--- src/rtl/pong_pkg.sv ---
// pong_pkg: game phase encoding, screen geometry and colour constants shared by the Pong datapath
package pong_pkg;
  typedef enum logic [1:0] {
    SERVE  = 2'd0,
    MOVE   = 2'd1,
    SCORED = 2'd2
  } state_e;
  localparam int H_ACTIVE = 640;
  localparam int V_ACTIVE = 480;
  localparam int EOF_Y    = 481;
  localparam logic [2:0] COLOR_BLACK = 3'b000;
  localparam logic [2:0] COLOR_GREEN = 3'b010;
endpackage

--- src/rtl/pong_frame_tick.sv ---
// pong_frame_tick: one-cycle strobe per video frame, raised the cycle after the raster reaches (0, EOF_Y)
module pong_frame_tick #(
  parameter int EOF_Y = pong_pkg::EOF_Y
) (
  input  logic       clk25M,
  input  logic       reset_n,
  input  logic [9:0] x_i,
  input  logic [9:0] y_i,
  output logic       tick_o
);
  logic tick_q;
  // register the end-of-frame pixel match so the strobe is glitch-free and one clock wide
  always_ff @(posedge clk25M or negedge reset_n)
    if (!reset_n) tick_q <= 1'b0;
    else tick_q <= x_i == '0 && y_i == 10'(EOF_Y);
  assign tick_o = tick_q;
endmodule

--- src/rtl/pong_ball_engine.sv ---
// pong_ball_engine: ball position, serve/score phases, wall and paddle reflection, speed-up per paddle hits
module pong_ball_engine
  import pong_pkg::*;
#(
  parameter int         BALL_SIZE        = 10,
  parameter int         PADDLE_H         = 64,
  parameter int         LEFT_FACE_X      = 30,
  parameter int         RIGHT_FACE_X     = 600,
  parameter int         TOP_WALL         = 3,
  parameter int         BOTTOM_WALL      = 477,
  parameter int         H_ACTIVE         = pong_pkg::H_ACTIVE,
  parameter int         V_ACTIVE         = pong_pkg::V_ACTIVE,
  parameter int         EOF_Y            = pong_pkg::EOF_Y,
  parameter int         SPEED_INIT       = 1,
  parameter int         SPEED_MAX        = 4,
  parameter int         HITS_PER_SPEEDUP = 4,
  parameter int         SERVE_FRAMES     = 60,
  parameter logic [2:0] COLOR            = pong_pkg::COLOR_GREEN
) (
  input  logic       clk25M,
  input  logic       reset_n,
  input  logic [9:0] x,
  input  logic [9:0] y,
  input  logic [9:0] lpad_top,
  input  logic [9:0] rpad_top,
  output logic       ball_on,
  output logic [2:0] rgb,
  output logic [9:0] ball_x,
  output logic [9:0] ball_y,
  output logic       hit,
  output logic       score_left,
  output logic       score_right,
  output logic [1:0] state
);
  localparam logic [9:0]  SERVE_X = 10'((H_ACTIVE - BALL_SIZE) / 2);
  localparam logic [9:0]  SERVE_Y = 10'((V_ACTIVE - BALL_SIZE) / 2);
  localparam logic [10:0] BSZ     = 11'(BALL_SIZE);
  localparam logic [10:0] BS1     = 11'(BALL_SIZE - 1);
  localparam logic [10:0] PH1     = 11'(PADDLE_H - 1);
  localparam logic [10:0] L_STOP  = 11'(LEFT_FACE_X + 1);
  localparam logic [10:0] R_STOP  = 11'(RIGHT_FACE_X - 1);
  localparam logic [10:0] Y_MIN   = 11'(TOP_WALL);
  localparam logic [10:0] Y_MAX   = 11'(BOTTOM_WALL - BALL_SIZE + 1);
  localparam logic [10:0] BOTTOM  = 11'(BOTTOM_WALL);
  localparam logic [10:0] X_LAST  = 11'(H_ACTIVE - 1);
  state_e      state_q;
  logic [9:0]  bx_q, by_q;
  logic [3:0]  speed_q;
  logic [7:0]  serve_cnt_q, hit_cnt_q;
  logic        dx_q, dy_q, hit_q, sl_q, sr_q, tick;
  logic [10:0] bx, by, re, spd, lt, rt;
  logic [9:0]  bx_d, by_d;
  logic        dx_d, dy_d;
  logic        up_clip, dn_clip, l_front, r_front, l_hit, r_hit, l_out, r_out, paddle_hit;
  pong_frame_tick #(.EOF_Y(EOF_Y)) u_tick (
    .clk25M (clk25M),
    .reset_n(reset_n),
    .x_i    (x),
    .y_i    (y),
    .tick_o (tick)
  );
  assign bx  = {1'b0, bx_q};
  assign by  = {1'b0, by_q};
  assign re  = bx + BS1;
  assign spd = 11'(speed_q);
  assign lt  = {1'b0, lpad_top};
  assign rt  = {1'b0, rpad_top};
  // one frame of motion: wall clamps, paddle faces tested only while the ball is still in front of them
  always_comb begin
    up_clip    = by < Y_MIN + spd;
    dn_clip    = by + BS1 + spd > BOTTOM;
    l_front    = bx >= L_STOP && bx < L_STOP + spd;
    r_front    = re <= R_STOP && re + spd > R_STOP;
    l_hit      = !dx_q && l_front && by + BS1 >= lt && by <= lt + PH1;
    r_hit      = dx_q && r_front && by + BS1 >= rt && by <= rt + PH1;
    l_out      = !dx_q && bx < spd;
    r_out      = dx_q && re + spd > X_LAST;
    paddle_hit = l_hit | r_hit;
    by_d       = dy_q ? (dn_clip ? 10'(Y_MAX) : 10'(by + spd)) : (up_clip ? 10'(Y_MIN) : 10'(by - spd));
    dy_d       = dy_q ? !dn_clip : up_clip;
    bx_d       = l_hit ? 10'(L_STOP) : r_hit ? 10'(R_STOP - BS1) : dx_q ? 10'(bx + spd) : 10'(bx - spd);
    dx_d       = paddle_hit ? !dx_q : dx_q;
  end
  // game phase FSM; everything advances only on the frame strobe, pulses last one clock
  always_ff @(posedge clk25M or negedge reset_n)
    if (!reset_n) begin
      state_q     <= SERVE;
      bx_q        <= SERVE_X;
      by_q        <= SERVE_Y;
      speed_q     <= 4'(SPEED_INIT);
      dx_q        <= 1'b1;
      dy_q        <= 1'b1;
      serve_cnt_q <= '0;
      hit_cnt_q   <= '0;
      hit_q       <= 1'b0;
      sl_q        <= 1'b0;
      sr_q        <= 1'b0;
    end else begin
      hit_q <= 1'b0;
      sl_q  <= 1'b0;
      sr_q  <= 1'b0;
      if (tick)
        case (state_q)
          SERVE:
            if (serve_cnt_q == 8'(SERVE_FRAMES - 1)) begin
              state_q     <= MOVE;
              serve_cnt_q <= '0;
              speed_q     <= 4'(SPEED_INIT);
              hit_cnt_q   <= '0;
            end else serve_cnt_q <= serve_cnt_q + 8'd1;
          MOVE:
            if (l_out || r_out) begin
              state_q <= SCORED;
              sr_q    <= l_out;
              sl_q    <= r_out;
            end else begin
              bx_q  <= bx_d;
              by_q  <= by_d;
              dx_q  <= dx_d;
              dy_q  <= dy_d;
              hit_q <= paddle_hit;
              if (paddle_hit) begin
                hit_cnt_q <= hit_cnt_q == 8'(HITS_PER_SPEEDUP - 1) ? '0 : hit_cnt_q + 8'd1;
                if (hit_cnt_q == 8'(HITS_PER_SPEEDUP - 1) && speed_q != 4'(SPEED_MAX)) speed_q <= speed_q + 4'd1;
              end
            end
          default: begin
            state_q     <= SERVE;
            bx_q        <= SERVE_X;
            by_q        <= SERVE_Y;
            dy_q        <= !dy_q;
            serve_cnt_q <= '0;
          end
        endcase
    end
  assign ball_on     = state_q != SCORED && x >= bx_q && {1'b0, x} < bx + BSZ && y >= by_q && {1'b0, y} < by + BSZ;
  assign rgb         = ball_on ? COLOR : COLOR_BLACK;
  assign ball_x      = bx_q;
  assign ball_y      = by_q;
  assign hit         = hit_q;
  assign score_left  = sl_q;
  assign score_right = sr_q;
  assign state       = state_q;
endmodule

--- config.mk ---
export PLATFORM = ihp-sg13g2
export DESIGN_NAME = pong_ball_engine
export DESIGN_NICKNAME = d
export VERILOG_FILES = /design/src/rtl/pong_pkg.sv /design/src/rtl/pong_frame_tick.sv /design/src/rtl/pong_ball_engine.sv
export SDC_FILE = /design/constraint.sdc
export NUM_CORES = 1
export LEC_CHECK = 0
export BUFFER_PORTS_ARGS = -buffer_cell sg13g2_buf_2
export CAP_MARGIN = 25
export CORE_ASPECT_RATIO = 0.9
export CORE_UTILIZATION = 50
export CTS_CLUSTER_DIAMETER = 50
export DETAILED_ROUTE_END_ITERATION = 16
export PLACE_DENSITY_LB_ADDON = 0.25
export SLEW_MARGIN = 30
export SYNTH_ARGS = -nofsm -noshare
export SYNTH_HDL_FRONTEND = slang
export SYNTH_HIERARCHICAL = 1
export SYNTH_SLANG_ARGS = --single-unit
--- constraint.sdc ---
create_clock -name clk25M -period 3.6 [get_ports clk25M]
set_input_delay 0.36 -clock clk25M [delete_from_list [all_inputs] [get_ports clk25M]]
set_output_delay 0.36 -clock clk25M [all_outputs]
set_load 0.01 [all_outputs]
==> out/metrics.yaml, run 1 <==
worst_pin_slew_ns: 0.509
maxSlewViolCount: 0
die_w_um: 197
rrSetupSlack_ns: 0.97
globalRouteOverflowTotal: 0
grt_pass1_wl_um: 44500
cpMostUsedCell: "buf_1"
setup_ws_ns: 0.973
clock-sinks: 48
dp_slack_ns: 0.933
drc_errors: 0
clock-skew-final_ns: 0.00531
post-cts-setup-buffers: 0
p_leak_nw: 728
cts_resized: 0
num_io_pins: 71
drv_fanout: 0
antenna_found_initial: 0
num_antenna_cells: 0
fmax_mhz: 381
final_util_pct: 52.5
synth_cell_type_count: 41
nets: 1139
synth_seq_area_share_pct: 19.9
ys_warn_count: 4
clk_latency_ns: 0.18
cp-end-kind: "flop"
layout-drive-gt1-share_pct: 8.86
slowest_delay_ns: 0.39
cts_root_buf: "buf_8"
clockBufferDepth: 2
crit_required_ns: 3.63
path_max_fanout: 8
start_util_pct: 50.9
holdBufCountCts: 0
period_share_pct: 73.0
crit_path_end: "hit_cnt_q[3]"
wl_per_cell_um: 25.2
r2r_end: "hit_cnt_q[3]"
syn_inst: 1027
grt_usage_pct: 10.2
crit_start: "ball_y[3]"
syn_area_per_cell_um2: 11.5
min_path_cells: 2
outcome: "finished, final reports clean"
crit_path_cell_trace: "buf_1, buf_1, nor2b_1, a21oi_1, buf_1, mux2_1, a21o_1, o21ai_1, a221oi_1, nor4_2, o21ai_1, or2_1, a221oi_1"
drt-total-wl_um: 27600
max_slew_margin_pct: 79.7
setup_viol: 0
synth_area_leaders: "dfrbpq_1 20%, o21ai_1 10%, a21oi_1 6.3%"
yosysTopAreaCell: "dfrbpq_1"
slowest_stage: "nor4_2"
first_global_vias: 7320
powerDensity_nw_per_um2: 94.8
crit_type: "reg2reg"
port_buffers: 68
die_area_um2: 35600
finalHoldViolations: 0
finalSetupTns_ns: 0
rsz0062_at_grt: "no"
r2r-start: "ball_y[3]"
detail_route.iter0.violations: 497
grt_start_max_net_pins: 9
finalPower_mw: 1.15
dp_cells: 1086
path_clk_slew_ns: 0.03
core_um2: 23200
place_hpwl_um: 22200
synth_area_um2: 11800
startpoint_type: "flop"
maxCapViolations: 0
fin_hold_ws_ns: 0.300
yosys.area.top_type_share_pct: 19.9
place_area_um2: 11900
place.gp.congestion: 0.485
via_per_inst: 6.79
stdcell_count: 1095
min_period_ns: 2.63
rows: 38
die_h_um: 181
numCtsBuffers: 9
area_growth_pct: 3.04
holdCritPathClass: "reg2reg"
ir_drop_v: 0.00243
design_area_um2: 12200
firstDrtPassIters: 4
ff2ff_path_depth: 13
ctsHtreeMaxLevel: 3
taps: 0
cts_tree: "done"
ant_nets: 0
via_count: 7430
ys_ff_latch: 48
crit_arrival_ns: 2.66
==> worst min-delay path by stage <==
stage | startpoint | to | slack, ns
2_1_floorplan | serve_cnt_q[7] | serve_cnt_q[7] | 0.27
4_1_cts | serve_cnt_q[7] | serve_cnt_q[7] | 0.30
6_report | serve_cnt_q[7] | serve_cnt_q[7] | 0.30
3_5_place_dp | serve_cnt_q[7] | serve_cnt_q[7] | 0.29
5_1_grt | serve_cnt_q[7] | serve_cnt_q[7] | 0.32
3_3_place_gp | serve_cnt_q[7] | serve_cnt_q[7] | 0.29
==> routing by layer <==
layer | up-vias | share of wire, % | wire [um] | GRT usage, %
Metal5 | - | 0.036 | 10 | 0
Metal4 | 2 | 4.7 | 1290 | 0.0247
Metal3 | 220 | 50 | 13900 | 18.4
Metal2 | 3451 | 45 | 12500 | 23.0
Metal1 | 3757 | - | - | -
==> Yosys cell counts, drive strengths merged <==
| library cell | instances |
|---|---|
| mux2 | 4 |
| a22oi | 21 |
| a21o | 30 |
| dfrbpq | 48 |
| nor3 | 39 |
| or3 | 6 |
| tielo | 1 |
| xnor2 | 29 |
| nand2b | 36 |
| nand2 | 104 |
| a221oi | 38 |
| inv | 63 |
| a21oi | 84 |
| nand3b | 10 |
| nor2b | 34 |
| and2 | 24 |
| buf | 96 |
| nand4 | 14 |
| or2 | 14 |
| nor2 | 87 |
| or4 | 11 |
| nand3 | 54 |
| xor2 | 7 |
| and4 | 2 |
| and3 | 8 |
| nor4 | 28 |
| o21ai | 135 |
==> state kept, by name, indices dropped and copies added (netlist names) <==
| name | count |
|---|---|
| hit_cnt_q | 8 |
| score_left | 1 |
| ball_y | 10 |
| score_right | 1 |
| speed_q | 4 |
| state | 2 |
| hit | 1 |
| ball_x | 10 |
| dy_q | 1 |
| serve_cnt_q | 8 |
| dx_q | 1 |
| u_tick/tick_o | 1 |
==> power breakdown <==
group | switching (mW) | internal, mW
Combinational | 0.0761 | 0.0495
Clock | 0.139 | 0.184
Sequential | 0.000384 | 0.703
==> placed cells by master, fill, tap and decap left out, types with 29 or more instances in the layout <==
cell,count
a21oi_1,82
nand2b_1,36
nor2_1,84
buf_1,86
nor2b_1,33
nor3_1,39
xnor2_1,29
dfrbpq_1,48
nand3_1,54
inv_1,59
buf_2,68
nand2_1,102
a21o_1,30
a221oi_1,38
o21ai_1,135
==> critical path: cells and delay by family (launching register included) <==
kind	cells	cell delay (ns)
AO/OA/AOI/OAI	6	0.90
buffers and inverters	3	0.57
flip-flops	1	0.18
multiplexers	1	0.20
AND/OR/NAND/NOR	3	0.64
==> cell families (layout without fill, tap and decap cells) <==
family,count (synthesis),count (layout),share of synthesized area [%]
AND/OR/NAND/NOR,471,471,35.9
flip-flops,48,48,19.9
AO/OA/AOI/OAI,308,308,26.8
XOR/XNOR,36,36,4.43
multiplexers,4,4,0.615
buffers and inverters,159,226,12.3
other,1,2,0.0615
==> cell type report <==
type / count / area, um^2
fill: 1431 / 11000
multi-input combinational: 819 / 7990
sequential: 48 / 2350
timing repair buffer: 154 / 1240
inverter: 63 / 354
clock buffer: 9 / 212
tie: 2 / 14.5
Note: power is estimated with default switching activity, not from simulation.
==> inputs of run 2 (changes only) <==
- clock period: 3.6 -> 2.3 ns (I/O delays scaled with it)
==> run 2 against run 1 <==
  * Register-to-register slack got worse by 0.85 ns
  * Via count rose by 1.8%
  * Final cell count rose by 4.3%
  * Utilization rose by 1.9 points
  * Sequential power rose by 56%
  * Sequential share of layout area fell by 0.63 points
  * Clock-buffer cell count did not move
  * Sequential cell count did not move
  * Critical path depth fell by 1
  * Global-route usage fell by 0.068 points
  * Combinational power rose by 60%
  * Hold slack got worse by 0.041 ns
  * Critical endpoint is now speed_q[3]
==> out/metrics.yaml, run 2 (synthesized netlist as in run 1, its figures left out) <==
outcome: "finished, final reports clean"
place_hpwl_um: 22900  # +2.8%
cp-end-kind: "flop"
final_cell_mix: "135 x o21ai_1, 118 x buf_1, 102 x nand2_1"
port_buffers: 68  # unchanged
cts_root_buf: "buf_8"
crit_path_cell_trace: "buf_1, nor4_1, a221oi_1, a221oi_1, o21ai_1, a221oi_1, a221oi_1, nor4_2, buf_2, o21ai_1, or2_1, o21ai_1"
antenna_found_initial: 0  # unchanged
crit_buf_inv: 2  # -1
die_area_um2: 35600  # unchanged
rows: 38  # unchanged
drt-total-wl_um: 28300  # +2.6%
ir_drop_v: 0.00380  # +57%
p_leak_nw: 703  # -3.4%
min_to: "u_tick/tick_o"
grt_start_max_net_pins: 9  # unchanged
clock-sinks: 48  # unchanged
min_period_ns: 2.17  # -0.452 ns
grt_pass1_wl_um: 44200  # -0.60%
detail_route.iter0.violations: 471  # -5.2%
finalSetupTns_ns: 0  # unchanged
taps: 0  # unchanged
ctsHtreeMaxLevel: 3  # unchanged
path_max_fanout: 8  # unchanged
powerDensity_nw_per_um2: 143  # +51%
drv_fanout: 0  # unchanged
min_path_cells: 3  # +1
drc_errors: 0  # unchanged
clockBufferDepth: 2  # unchanged
rrSetupSlack_ns: 0.13  # -0.85 ns
path_clk_slew_ns: 0.03  # about the same
finalPower_mw: 1.80  # +56%
final_util_pct: 54.4  # +1.9 points
fmax_mhz: 460  # +21%
start_util_pct: 50.9  # unchanged
maxSlewViolCount: 0  # unchanged
stdcell_count: 1142  # +4.3%
hold_start: "y[8]"
grt_usage_pct: 10.2  # -0.068 points
place.gp.congestion: 0.497  # +2.5%
core_um2: 23200  # unchanged
area_growth_pct: 6.78
multi_input_area_um2: 8020  # +0.45%
dp_cells: 1121  # +3.2%
ff2ff_path_depth: 12  # -1
wl_per_cell_um: 24.8  # -1.6%
slowest_delay_ns: 0.26  # -0.13 ns
num_antenna_cells: 0  # unchanged
finalHoldViolations: 0  # unchanged
via_count: 7565  # +1.8%
r2r_end: "speed_q[3]"
layout_commonest_cell: "o21ai_1"
layout-drive-gt1-share_pct: 10.6  # +1.7 points
cts_tree: "done"
slowest_stage: "nor4_2"
firstDrtPassIters: 5  # +1
crit_required_ns: 2.35  # -1.28 ns
worst_pin_slew_ns: 0.394  # -0.116 ns
r2r-start: "ball_y[2]"
first_global_vias: 7260  # -0.82%
num_io_pins: 71  # unchanged
ant_nets: 0  # unchanged
numCtsBuffers: 9  # unchanged
fillers: 1424  # -0.49%
setup_viol: 0  # unchanged
die_h_um: 181  # unchanged
cp_top_family: "compound AO/OA/AOI/OAI gates"
final-seq-area_um2: 2360  # +0.23%
cpMostUsedCell: "a221oi_1"
via_per_inst: 6.62  # -2.4%
crit_arrival_ns: 2.22  # -0.44 ns
holdBufCountCts: 0  # unchanged
holdCritPathClass: "in2reg"
globalRouteOverflowTotal: 0  # unchanged
clock-skew-final_ns: 0.00334  # -0.00197 ns
design_area_um2: 12600  # +3.6%
die_w_um: 197  # unchanged
clk_latency_ns: 0.17  # about the same
place_area_um2: 12200  # +2.3%
maxCapViolations: 0  # unchanged
max_slew_margin_pct: 84.3  # +4.6 points
crit_type: "reg2reg"
nets: 1186  # +4.1%
period_share_pct: 94.6  # +22 points
startpoint_type: "flop"
-- run 2: how the worst max path moves through the flow --
stage | from | endpoint | slack [ns] | cells past startpoint
after floorplan | ball_x[2] | rgb[1] | 0.24 | 13
after global placement | lpad_top[2] | speed_q[3] | 0.08 | 13
after detailed placement | lpad_top[2] | speed_q[3] | -0.02 | 13
after CTS | ball_y[4] | rgb[1] | 0.04 | 11
after global routing | ball_y[1] | hit_cnt_q[3] | -0.01 | 15
final | ball_y[2] | speed_q[3] | 0.13 | 12
-- run 2: final cells by class --
type	count	area share (%)
flip-flops and latches	48	18.7
repair buffers	201	13.0
multi-input cells	819	63.7
clock buffers	9	1.68
inverters	63	2.81
tie cells	2	0.115
-- run 2: repair_timing --
item / in CTS / in global routing
setup buffers: 0 / 12
endpoints found under the hold margin: 0 / 0
endpoints found under the setup margin: 0 / 16
resized for setup: 0 / 14
-- run 2: routing by layer --
layer   part of all wire, %  routed length (um)  vias to the layer above  track usage (%)
Metal5                 0.26                  73                        -                0
Metal4                  3.9                1110                       11                0
Metal3                   49               13800                      251             18.2
Metal2                   47               13400                     3447             22.9
Metal1                    -                   -                     3856                -
-- run 2: worst register-to-register path, delay by kind of cell (launching register included) --
kind / cells / stage delay [ns]
AO/OA/AOI/OAI: 7 / 0.82
buffers and inverters: 2 / 0.32
AND/OR/NAND/NOR: 3 / 0.66
flip-flops: 1 / 0.24
-- run 2: metrics by stage --
stage	hold slack (ns)	setup slack, ns
floorplan	0.271	0.244
finish	0.259	0.125
global route	0.249	-0.0134
CTS	0.247	0.0397
detailed placement	0.287	-0.0187
global placement	0.288	0.0775
-- run 2: power by group --
part	switching [mW]	total, mW	internal, mW
registers	0.000875	1.10	1.10
logic	0.120	0.201	0.0803
clock network	0.212	0.501	0.288
total	0.333	1.80	1.47
